===== src/rtl/core2wb_bridge.sv =====
// core2wb_bridge: Ibex req/gnt/rvalid memory port to a pipelined Wishbone B4 master.
// Define CORE2WB_RESP_REG_EN to register the response path (one extra cycle of latency).
module core2wb_bridge #(
  parameter int unsigned MAX_OUTSTANDING = 2
) (
  input  logic        clk,
  input  logic        rst,
  input  logic        core_req,
  output logic        core_gnt,
  input  logic        core_we,
  input  logic [3:0]  core_be,
  input  logic [31:0] core_addr,
  input  logic [31:0] core_wdata,
  output logic        core_rvalid,
  output logic [31:0] core_rdata,
  output logic        core_err,
  output logic        wb_cyc,
  output logic        wb_stb,
  output logic        wb_we,
  output logic [3:0]  wb_sel,
  output logic [31:0] wb_adr,
  output logic [31:0] wb_dat_o,
  input  logic [31:0] wb_dat_i,
  input  logic        wb_ack,
  input  logic        wb_err,
  input  logic        wb_stall
);

  localparam int unsigned CW = $clog2(MAX_OUTSTANDING + 1);
  localparam logic [CW-1:0] MAX_CNT = CW'(MAX_OUTSTANDING);

  logic [CW-1:0] cnt;
  logic [CW-1:0] cnt_d;
  logic          busy;
  logic          resp;
  logic          rvalid_c;
  logic          err_c;

  assign busy     = (cnt != '0);
  assign wb_stb   = core_req & (cnt < MAX_CNT);
  assign core_gnt = wb_stb & ~wb_stall;
  assign wb_we    = core_we;
  assign wb_sel   = core_be;
  assign wb_adr   = core_addr;
  assign wb_dat_o = core_wdata;

  // Responses with nothing outstanding are stray and must not underflow cnt.
  assign resp     = (wb_ack | wb_err) & busy;
  assign rvalid_c = resp;
  assign err_c    = wb_err & rvalid_c;

  always_comb begin
    cnt_d = cnt;
    unique case ({core_gnt, resp})
      2'b10:   cnt_d = cnt + 1'b1;
      2'b01:   cnt_d = cnt - 1'b1;
      default: cnt_d = cnt;
    endcase
  end

  always_ff @(posedge clk or posedge rst) begin
    if (rst) begin
      cnt <= '0;
    end else begin
      cnt <= cnt_d;
    end
  end

`ifdef CORE2WB_RESP_REG_EN
  logic        rvalid_q;
  logic        err_q;
  logic [31:0] rdata_q;

  always_ff @(posedge clk or posedge rst) begin
    if (rst) begin
      rvalid_q <= 1'b0;
      err_q    <= 1'b0;
      rdata_q  <= '0;
    end else begin
      rvalid_q <= rvalid_c;
      err_q    <= err_c;
      rdata_q  <= wb_dat_i;
    end
  end

  // Hold the cycle open until the registered response has reached the core.
  assign wb_cyc      = wb_stb | busy | rvalid_q;
  assign core_rvalid = rvalid_q;
  assign core_err    = err_q;
  assign core_rdata  = rdata_q;
`else
  assign wb_cyc      = wb_stb | busy;
  assign core_rvalid = rvalid_c;
  assign core_err    = err_c;
  assign core_rdata  = wb_dat_i;
`endif

endmodule


===== config.mk =====
export PLATFORM = ihp-sg13g2
export DESIGN_NAME = core2wb_bridge
export DESIGN_NICKNAME = d
export VERILOG_FILES = /design/src/rtl/core2wb_bridge.sv
export SDC_FILE = /design/constraint.sdc
export NUM_CORES = 1
export LEC_CHECK = 0
export BUFFER_PORTS_ARGS = -buffer_cell sg13g2_buf_2
export CORE_ASPECT_RATIO = 1.1
export CORE_MARGIN = 24
export CORE_UTILIZATION = 18
export CTS_BUF_LIST = sg13g2_buf_8
export DETAILED_ROUTE_END_ITERATION = 12
export PLACE_DENSITY_LB_ADDON = 0.12
export SETUP_SLACK_MARGIN = 0.1
export SLEW_MARGIN = 20
export SYNTH_ARGS = -nofsm -noshare
export SYNTH_HDL_FRONTEND = slang
export SYNTH_SLANG_ARGS = --single-unit

===== constraint.sdc =====
create_clock -name clk -period 0.8 [get_ports clk]
set_clock_uncertainty 0.15 [all_clocks]
set_input_delay 0.24 -clock clk [delete_from_list [all_inputs] [get_ports clk]]
set_output_delay 0.24 -clock clk [all_outputs]
set_load 0.005 [all_outputs]

==> impl_results.md, run 1 <==
* Failing checks: negative setup slack
* Critical Path Source Type: flip-flop
* Worst setup EP type: primary output
* Critical path class: reg2out
* Max FFs per register at 2
* Fillers at 387
* Number of max-cap violations at 0
* PwrDens at 931 mW/mm²
* Fmax at 1070 MHz
* CP Data Arrival Time at 0.54 ns
* Rel. slew slack at 96.3%
* Max-fanout violation count at 0
* Most frequent cells in the layout: 9 x buf_1, 8 x buf_8, 8 x buf_2
* Core ar. at 0.00503 mm²
* Worst r2r src: cnt[0]
* CTS tree: done
* Top cells by area, synth: buf_1 75%, dfrbpq_1 10%, nor2_2 2.2%, nand2b_1 1.9%, nor2b_1 1.9%
* DIE WIDTH at 118 µm
* Hold Fails Final Rpt at 0
* Syn Nets at 226
* Sw Ratio at 17.1%
* Net Sw Power at 102 µW
* Power, Total at 595 µW
* Sequential power share at 25.1%
* Largest net degree at the start of global routing at 5
* Share of layout cells above drive strength 1 at 59.1%
* Port bufs at 10
* Num CTS Buffers at 3
* Core Rows at 19
* Overflow left after global routing at 0
* Total GRT Usage at 1.92%
* Seq/Total Area, Yosys at 10.0%
* Initial core utilization at 19.4%
* Flop and latch count out of synthesis at 2
* Hold Crit Class: in2async
* Clock Sinks at 2
* Synth-to-Final Area Change at -34.6%
* # Taps at 0
* ANT nets after route at 0
* Peak supply drop at 1.68 mV
* Clk root buf: buf_8
* Post-route setup TNS at -0.628 ns
* First-pass GRT wire length at 2820 µm
* Wirelength per Cell at 47.0 µm
* Nets at 153
* Synthesized cell area at 976 µm²
* Area leader, netlist: buf_1
* Int Pwr at 493 µW
* Most common cell after layout, fill and taps aside: buf_1
* Max clock buf depth at 2
* Gpl congestion at 0.521
* Die Area at 0.0148 mm²
* R2R Setup Slk at -0.05 ns
* Combinational power share at 18.4%
* Syn Inst Count at 119
* Final setup fails at 7
* Worst Path Required at 0.41 ns
* Clock group share of total power at 56.6%
* RSZ-0062 raised after global routing: yes
* Die Y at 125 µm
* CP startpoint: cnt[0]
* DR vias at 339
* Initial antenna violation count at 0
* Number of global-route vias before repair at 377
* Top flop regs: cnt (2)
* Min cycle time layout at 0.933 ns
* Ports at 213
* Cell variety after synth at 12
* Tcrit/Tclk final at 117%
* Post-Route Utilization at 12.7%
* Lkg Pwr at 0.279 µW
* Fin. max-slew vios at 0
* Total Routed Length at 2070 µm
* CTS clock-pin slew for the worst setup and hold paths at 0.02 ns
* Critical Path Fanout Max at 3
* Outcome: finished, violations left
* Synth top area share at 75.1%
* N_diodes at 0
* Measured slew at the worst slew-check pin at 0.0923 ns
* Average size of a mapped cell at 8.20 µm²
* Ys Warns at 1
* Routed via count divided by cell count at 7.70
* First-iteration detailed-routing DRC count at 2
* Drt drc at 0
* H-Tree Depth at 1
* Worst-skew pair later-pin latency at 0.12 ns
* 1st-pass router iterations at 2
* PnR worst setup slack at -0.133 ns
* Register with the most flip-flops: cnt
## routing by layer
metal	vias to the layer above	global-route usage [%]	wire length, µm
Metal3	48	3.35	1050
Metal5	-	0	1
Metal4	2	1.23	253
Metal1	112	-	-
Metal2	177	3.21	768
## kinds of logic after synthesis
kind of cell           after synthesis  synth area share (%)
XOR/XNOR                             1                  1.49
buffers and inverters              102                  75.7
AND/OR/NAND/NOR                     11                  9.85
flip-flops                           2                  10.0
AO/OA/AOI/OAI                        3                  2.97
## power by group through the flow
stage | logic (µW) | registers [µW] | clock network [µW]
after detailed placement | 71.1 | 150 | 0
after global placement | 73.3 | 150 | 0
final | 109 | 149 | 336
after global routing | 119 | 149 | 350
after CTS | 103 | 149 | 341
after floorplan | 145 | 151 | 0
## cell usage after synthesis
library cell	n
nor2_2	2
nand3_1	1
buf_1	101
xnor2_1	1
nor2b_1	2
a22oi_1	1
nor2_1	2
nand2_1	2
dfrbpq_1	2
o21ai_1	2
inv_1	1
nand2b_1	2
## path summary, 6_finish.rpt
check / to / cells past startpoint
worst max-delay path: wb_cyc / 3
worst min-delay path: cnt[0] / 2
worst max register to register: cnt[0] / 5
worst min register to register: cnt[0] / 4
max in group asynchronous: cnt[1] / 2
min in group clk: cnt[1] / 5
## final cells by class
| cell class | count | area, µm² | area share (%) |
|---|---|---|---|
| clock buffer | 3 | 70.8 | 11.1 |
| inverter | 1 | 5.44 | 0.852 |
| multi-input combinational | 15 | 160 | 25.0 |
| sequential | 2 | 102 | 15.9 |
| timing repair buffer | 23 | 301 | 47.2 |
## metrics by stage
stage	hold slack (ns)	setup slack [ns]	cell area (µm²)	std cells
floorplan	0.155	-0.00265	991	119
global placement	0.175	-0.136	432	37
detailed placement	0.168	-0.155	432	37
CTS	0.194	-0.146	604	44
global route	0.206	-0.178	639	44
finish	0.195	-0.133	639	44
## critical path: stages (launching register included)
cell and delay, ns:
dfrbpq_2 0.19, nor2_2 0.09, nand2b_1 0.07, buf_2 0.08
## what timing repair did
action / CTS / global route
hold buffers: 0 / 0
gates resized for setup: 7 / 3
setup buffers: 4 / 0
endpoints found under the setup margin: 7 / 7
pin swaps: 6 / 4
Note: power is estimated with default switching activity, not from simulation.
==> run 2: changes to the inputs <==
PLACE_DENSITY = 0.81   (was not set)
PLACE_DENSITY_LB_ADDON = not set   (was 0.12)
==> impl_results.md, run 2 (synthesis gave the netlist of run 1 again) <==
* Fillers at 394
* Delay-heaviest family, CP: flip-flops
* Synth-to-Final Area Change at -37.9%
* Top flop regs: cnt (2)
* Ports at 213
* Fmax at 1050 MHz
* Gpl congestion at 0.537
* Area of the multi-input gates at 154 µm²
* Cell Chain, Critical Path: nor2_2, nand2b_1, buf_2
* # Taps at 0
* Placed Instances at 34
* RSZ-0062 raised after global routing: yes
* Post-route setup TNS at -0.672 ns
* Wirelength per Cell at 62.6 µm
* Worst-skew pair later-pin latency at 0.11 ns
* Tcrit/Tclk final at 119%
* Cts hold-fix bufs at 0
* Initial antenna violation count at 0
* Non-filler cells, final at 40
* Register area at 102 µm²
* Register with the most flip-flops: cnt
* Die Y at 125 µm
* CP Data Arrival Time at 0.56 ns
* Num CTS Buffers at 3
* Worst setup EP type: primary output
* First-pass GRT wire length at 3200 µm
* Path depth of the worst reg2reg path at 5
* 1st-pass router iterations at 2
* Hold Crit Class: in2async
* H-Tree Depth at 1
* Total Routed Length at 2500 µm
* Share of layout cells above drive strength 1 at 67.5%
* Fin. max-slew vios at 0
* Rel. slew slack at 96.1%
* Initial core utilization at 19.4%
* Critical Path Source Type: flip-flop
* CTS tree: done
* Lkg Pwr at 0.279 µW
* PwrDens at 955 mW/mm²
* Most frequent cells in the layout: 11 x buf_2, 5 x buf_8, 3 x nor2_2, 3 x buf_1
* Clock Sinks at 2
* Outcome: finished, violations left
* Worst Path Required at 0.41 ns
* Final setup fails at 7
* R2R Path End: cnt[0]
* Overflow left after global routing at 0
* DIE WIDTH at 118 µm
* Port bufs at 10
* Die Area at 0.0148 mm²
* PnR worst setup slack at -0.149 ns
* Core ar. at 0.00503 mm²
* Core Rows at 19
* Clk root buf: buf_8
* Max clock buf depth at 2
* Cell area after layout at 606 µm²
* N_diodes at 0
* R2R Setup Slk at -0.05 ns
* Peak supply drop at 1.12 mV
* DR vias at 329
* Nets at 149
* Worst path max stage delay at 0.18 ns
* Critical Path Fanout Max at 3
* CTS clock-pin slew for the worst setup and hold paths at 0.02 ns
* Worst r2r src: cnt[0]
* Min cycle time layout at 0.949 ns
* Number of max-cap violations at 0
* Most common cell after layout, fill and taps aside: buf_2
* Total GRT Usage at 2.22%
* Placement Cell Area at 401 µm²
* Failing checks: negative setup slack
* Routed via count divided by cell count at 8.23
* CP Buf/Inv Count at 1
* Max-fanout violation count at 0
* Slowest-stage cell, CP: dfrbpq_2
* ANT nets after route at 0
* Hold Fails Final Rpt at 0
* First-iteration detailed-routing DRC count at 12
* Largest net degree at the start of global routing at 5
* Critical path class: reg2out
* Max FFs per register at 2
* Number of global-route vias before repair at 393
* Measured slew at the worst slew-check pin at 0.0989 ns
* Drt drc at 0
## run 2: cell count changes in the layout (fill, tap and decap cells not counted)
cell      delta
buf_1        -6
buf_2        +3
buf_8        -3
buf_16       +1
buf_4        +1
nand2b_1     +1
nand2b_2     -1
## run 2: metrics by stage
stage / setup WS [ns] / hold slack [ns] / power [µW] / util (%)
2_1_floorplan: -0.00265 / 0.155 / 296 / -
3_3_place_gp: -0.117 / 0.235 / 213 / 7.97
3_5_place_dp: -0.149 / 0.231 / 215 / 7.97
4_1_cts: -0.145 / 0.193 / 571 / 11.4
5_1_grt: -0.177 / 0.207 / 600 / 12.0
6_report: -0.149 / 0.193 / 579 / 12.0
## run 2: worst max path at each step
stage	from	endpoint	slack, ns	depth (start not counted)
final	cnt[0]	wb_cyc	-0.15	3
after global routing	cnt[1]	wb_cyc	-0.18	3
after CTS	wb_stall	core_gnt	-0.15	4
after detailed placement	wb_stall	core_gnt	-0.15	4
after global placement	wb_stall	core_gnt	-0.12	4
after floorplan	wb_stall	core_gnt	-0.003	2
## run 2: final cells by class
| cell class | instances | area share [%] |
|---|---|---|
| Clock buffer | 3 | 11.7 |
| Timing Repair Buffer | 19 | 45.2 |
| Inverter | 1 | 0.898 |
| Sequential cell | 2 | 16.8 |
| Multi-Input combinational cell | 15 | 25.4 |
## run 2: metal layers
| metal | GRT usage [%] | wire length, µm |
|---|---|---|
| Metal5 | 0 | 0 |
| Metal3 | 3.85 | 1230 |
| Metal2 | 3.43 | 933 |
| Metal4 | 1.70 | 344 |
## run 2: power by group
part | switching [µW] | internal (µW) | total [µW]
Combinational | 35.7 | 66.7 | 102
Clock | 54.8 | 273 | 329
Sequential | 2.73 | 145 | 148
## run 2: what timing repair did
action	in CTS	in global routing
resized for setup	8	3
setup buffers	3	0
endpoints found under the setup margin	7	7
pin swaps	3	2
## run 2: worst register-to-register path, stage delays in order (launching register included)
cell and delay, ns:
dfrbpq_2 0.18, buf_2 0.08, buf_8 0.08, xnor2_1 0.09
a22oi_1 0.09, nand2_1 0.06
==> run 3: changes to the inputs <==
--- a/config.mk
+++ b/config.mk
@@ -7,10 +7,12 @@
 export LEC_CHECK = 0
 export BUFFER_PORTS_ARGS = -buffer_cell sg13g2_buf_2
+export CELL_PAD_IN_SITES_DETAIL_PLACEMENT = 1
+export CELL_PAD_IN_SITES_GLOBAL_PLACEMENT = 2
 export CORE_ASPECT_RATIO = 1.1
 export CORE_MARGIN = 24
-export CORE_UTILIZATION = 18
+export CORE_UTILIZATION = 10
 export CTS_BUF_LIST = sg13g2_buf_8
 export DETAILED_ROUTE_END_ITERATION = 12
-export PLACE_DENSITY = 0.81
+export PLACE_DENSITY = 0.95
 export SETUP_SLACK_MARGIN = 0.1
 export SLEW_MARGIN = 20
==> constraint.sdc (replaced) <==
create_clock -name clk -period 0.8 [get_ports clk]
set_clock_uncertainty 0.15 [all_clocks]
set_input_delay 0.24 -clock clk [delete_from_list [all_inputs] [get_ports clk]]
set_output_delay 0.24 -clock clk [all_outputs]
set_load 0.1 [all_outputs]
==> impl_results.md, run 3 (synthesis gave the netlist of run 1 again) <==
* Register area at 102 µm²
* Area of the multi-input gates at 160 µm²
* Max clock buf depth at 2
* DR vias at 332
* Total Routed Length at 2870 µm
* Critical Path Source Type: input port
* N_diodes at 0
* Post-Route Utilization at 8.28%
* Worst setup EP type: primary output
* R2R Setup Slk at -0.04 ns
* Lkg Pwr at 0.536 µW
* Worst Path Required at 0.41 ns
* Path depth of the worst reg2reg path at 5
* Largest net degree at the start of global routing at 5
* First-pass GRT wire length at 3720 µm
* Failing checks: negative setup slack
* Worst-skew pair later-pin latency at 0.12 ns
* Register with the most flip-flops: cnt
* Routed via count divided by cell count at 7.90
* Core ar. at 0.00925 mm²
* ANT nets after route at 0
* Placed Instances at 36
* Non-filler cells, final at 42
* Initial antenna violation count at 0
* CTS clock-pin slew for the worst setup and hold paths at 0.02 ns
* RSZ-0062 raised after global routing: yes
* Setup crit end: core_gnt
* Ports at 213
* Worst r2r src: cnt[1]
* 1st-pass router iterations at 2
* Tcrit/Tclk final at 129%
* Worst path max stage delay at 0.11 ns
* Number of max-cap violations at 0
* Die Y at 152 µm
* Overflow left after global routing at 0
* Fin. max-slew vios at 0
* Post-route setup TNS at -1.20 ns
* Metal3 WL post-DR at 1180 µm
* Metal2 wire length at 1560 µm
* Top flop regs: cnt (2)
* # Taps at 0
* Hold Crit Class: in2async
* Measured slew at the worst slew-check pin at 0.114 ns
* Core Rows at 26
* Drt drc at 0
* Most common cell after layout, fill and taps aside: buf_2
* Cell Chain, Critical Path: buf_8, nand2b_2, nor2_2, buf_16
* Fmax at 972 MHz
* Final setup fails at 7
* CP startpoint: wb_stall
* Hold Fails Final Rpt at 0
* Outcome: finished, violations left
* Initial core utilization at 10.6%
* Fillers at 711
* Min cycle time layout at 1.03 ns
* Num CTS Buffers at 3
* First-iteration detailed-routing DRC count at 23
* Nets at 151
* Delay-heaviest family, CP: simple AND/OR/NAND/NOR gates
* Port bufs at 10
* Gpl congestion at 0.444
* CP Buf/Inv Count at 2
* Clock Sinks at 2
* Peak supply drop at 2.44 mV
* Metal4 WL post-DR at 128 µm
* Clk root buf: buf_8
* H-Tree Depth at 1
* Synth-to-Final Area Change at -21.6%
* CTS tree: done
* PwrDens at 931 mW/mm²
* Slowest-stage cell, CP: nand2b_2
* Total GRT Usage at 1.79%
* Share of layout cells above drive strength 1 at 66.7%
* Die Area at 0.0216 mm²
* R2R Path End: cnt[0]
* Critical Path Fanout Max at 2
* Rel. slew slack at 95.5%
* Most frequent cells in the layout: 8 x buf_2, 6 x buf_16, 5 x buf_8, 5 x buf_1, 4 x nor2_2
* Critical path class: in2out
* CP Data Arrival Time at 0.64 ns
* Wirelength per Cell at 68.4 µm
* Number of cells on the critical path at 4
* Max-fanout violation count at 0
* PnR worst setup slack at -0.229 ns
* Number of global-route vias before repair at 385
* DIE WIDTH at 142 µm
* Max FFs per register at 2
-- run 3: changes by cell type in the layout (fill, tap and decap cells not counted), sizes merged --
cell and delta:
buf +2
-- run 3: worst min path at each step --
| stage | start | to | cells past startpoint |
|---|---|---|---|
| final | rst | cnt[0] | 2 |
| after global routing | rst | cnt[0] | 2 |
| after CTS | rst | cnt[0] | 2 |
| after detailed placement | cnt[0] | cnt[0] | 3 |
| after global placement | cnt[0] | cnt[0] | 3 |
| after floorplan | cnt[0] | cnt[0] | 2 |
-- run 3: stage by stage --
step           area, µm²  worst slack (ns)  hold slack (ns)  total power, µW
6_report             766            -0.229            0.200              713
5_1_grt              766            -0.253            0.210              741
4_1_cts              748            -0.225            0.195              713
3_5_place_dp         597            -0.232            0.264              357
3_3_place_gp         597            -0.217            0.258              355
2_1_floorplan       4840            -0.342            0.155             2100
-- run 3: what timing repair did --
| action | CTS | global route |
|---|---|---|
| setup buffers | 2 | 1 |
| hold buffers | 0 | 0 |
| resized for setup | 4 | 4 |
| pin swaps | 2 | 5 |
| setup endpoints to repair | 7 | 7 |
-- run 3: cell type report --
type | instances | area share [%]
repair buffers | 21 | 55.9
flip-flops and latches | 2 | 13.3
clock buffers | 3 | 9.24
multi-input cells | 15 | 20.9
inverters | 1 | 0.711
-- run 3: per-layer routing --
metal | track usage [%] | up-vias | share of wire [%]
Metal1 | - | 109 | -
Metal2 | 4.39 | 179 | 54
Metal3 | 2.44 | 44 | 41
Metal4 | 0.580 | 0 | 4.5
Metal5 | 0 | - | 0
-- run 3: where the power goes --
part	switching (µW)	total, µW	internal [µW]
Sequential	2.36	148	145
Clock	61.3	336	274
Combinational	111	230	118
-- run 3: worst reg2reg max path, delay by kind of cell, from the launching register on --
family          cells  stage delay [ns]
compound gates      1             0.06
buf+inv             2             0.19
flops               1             0.18
simple gates        2             0.14
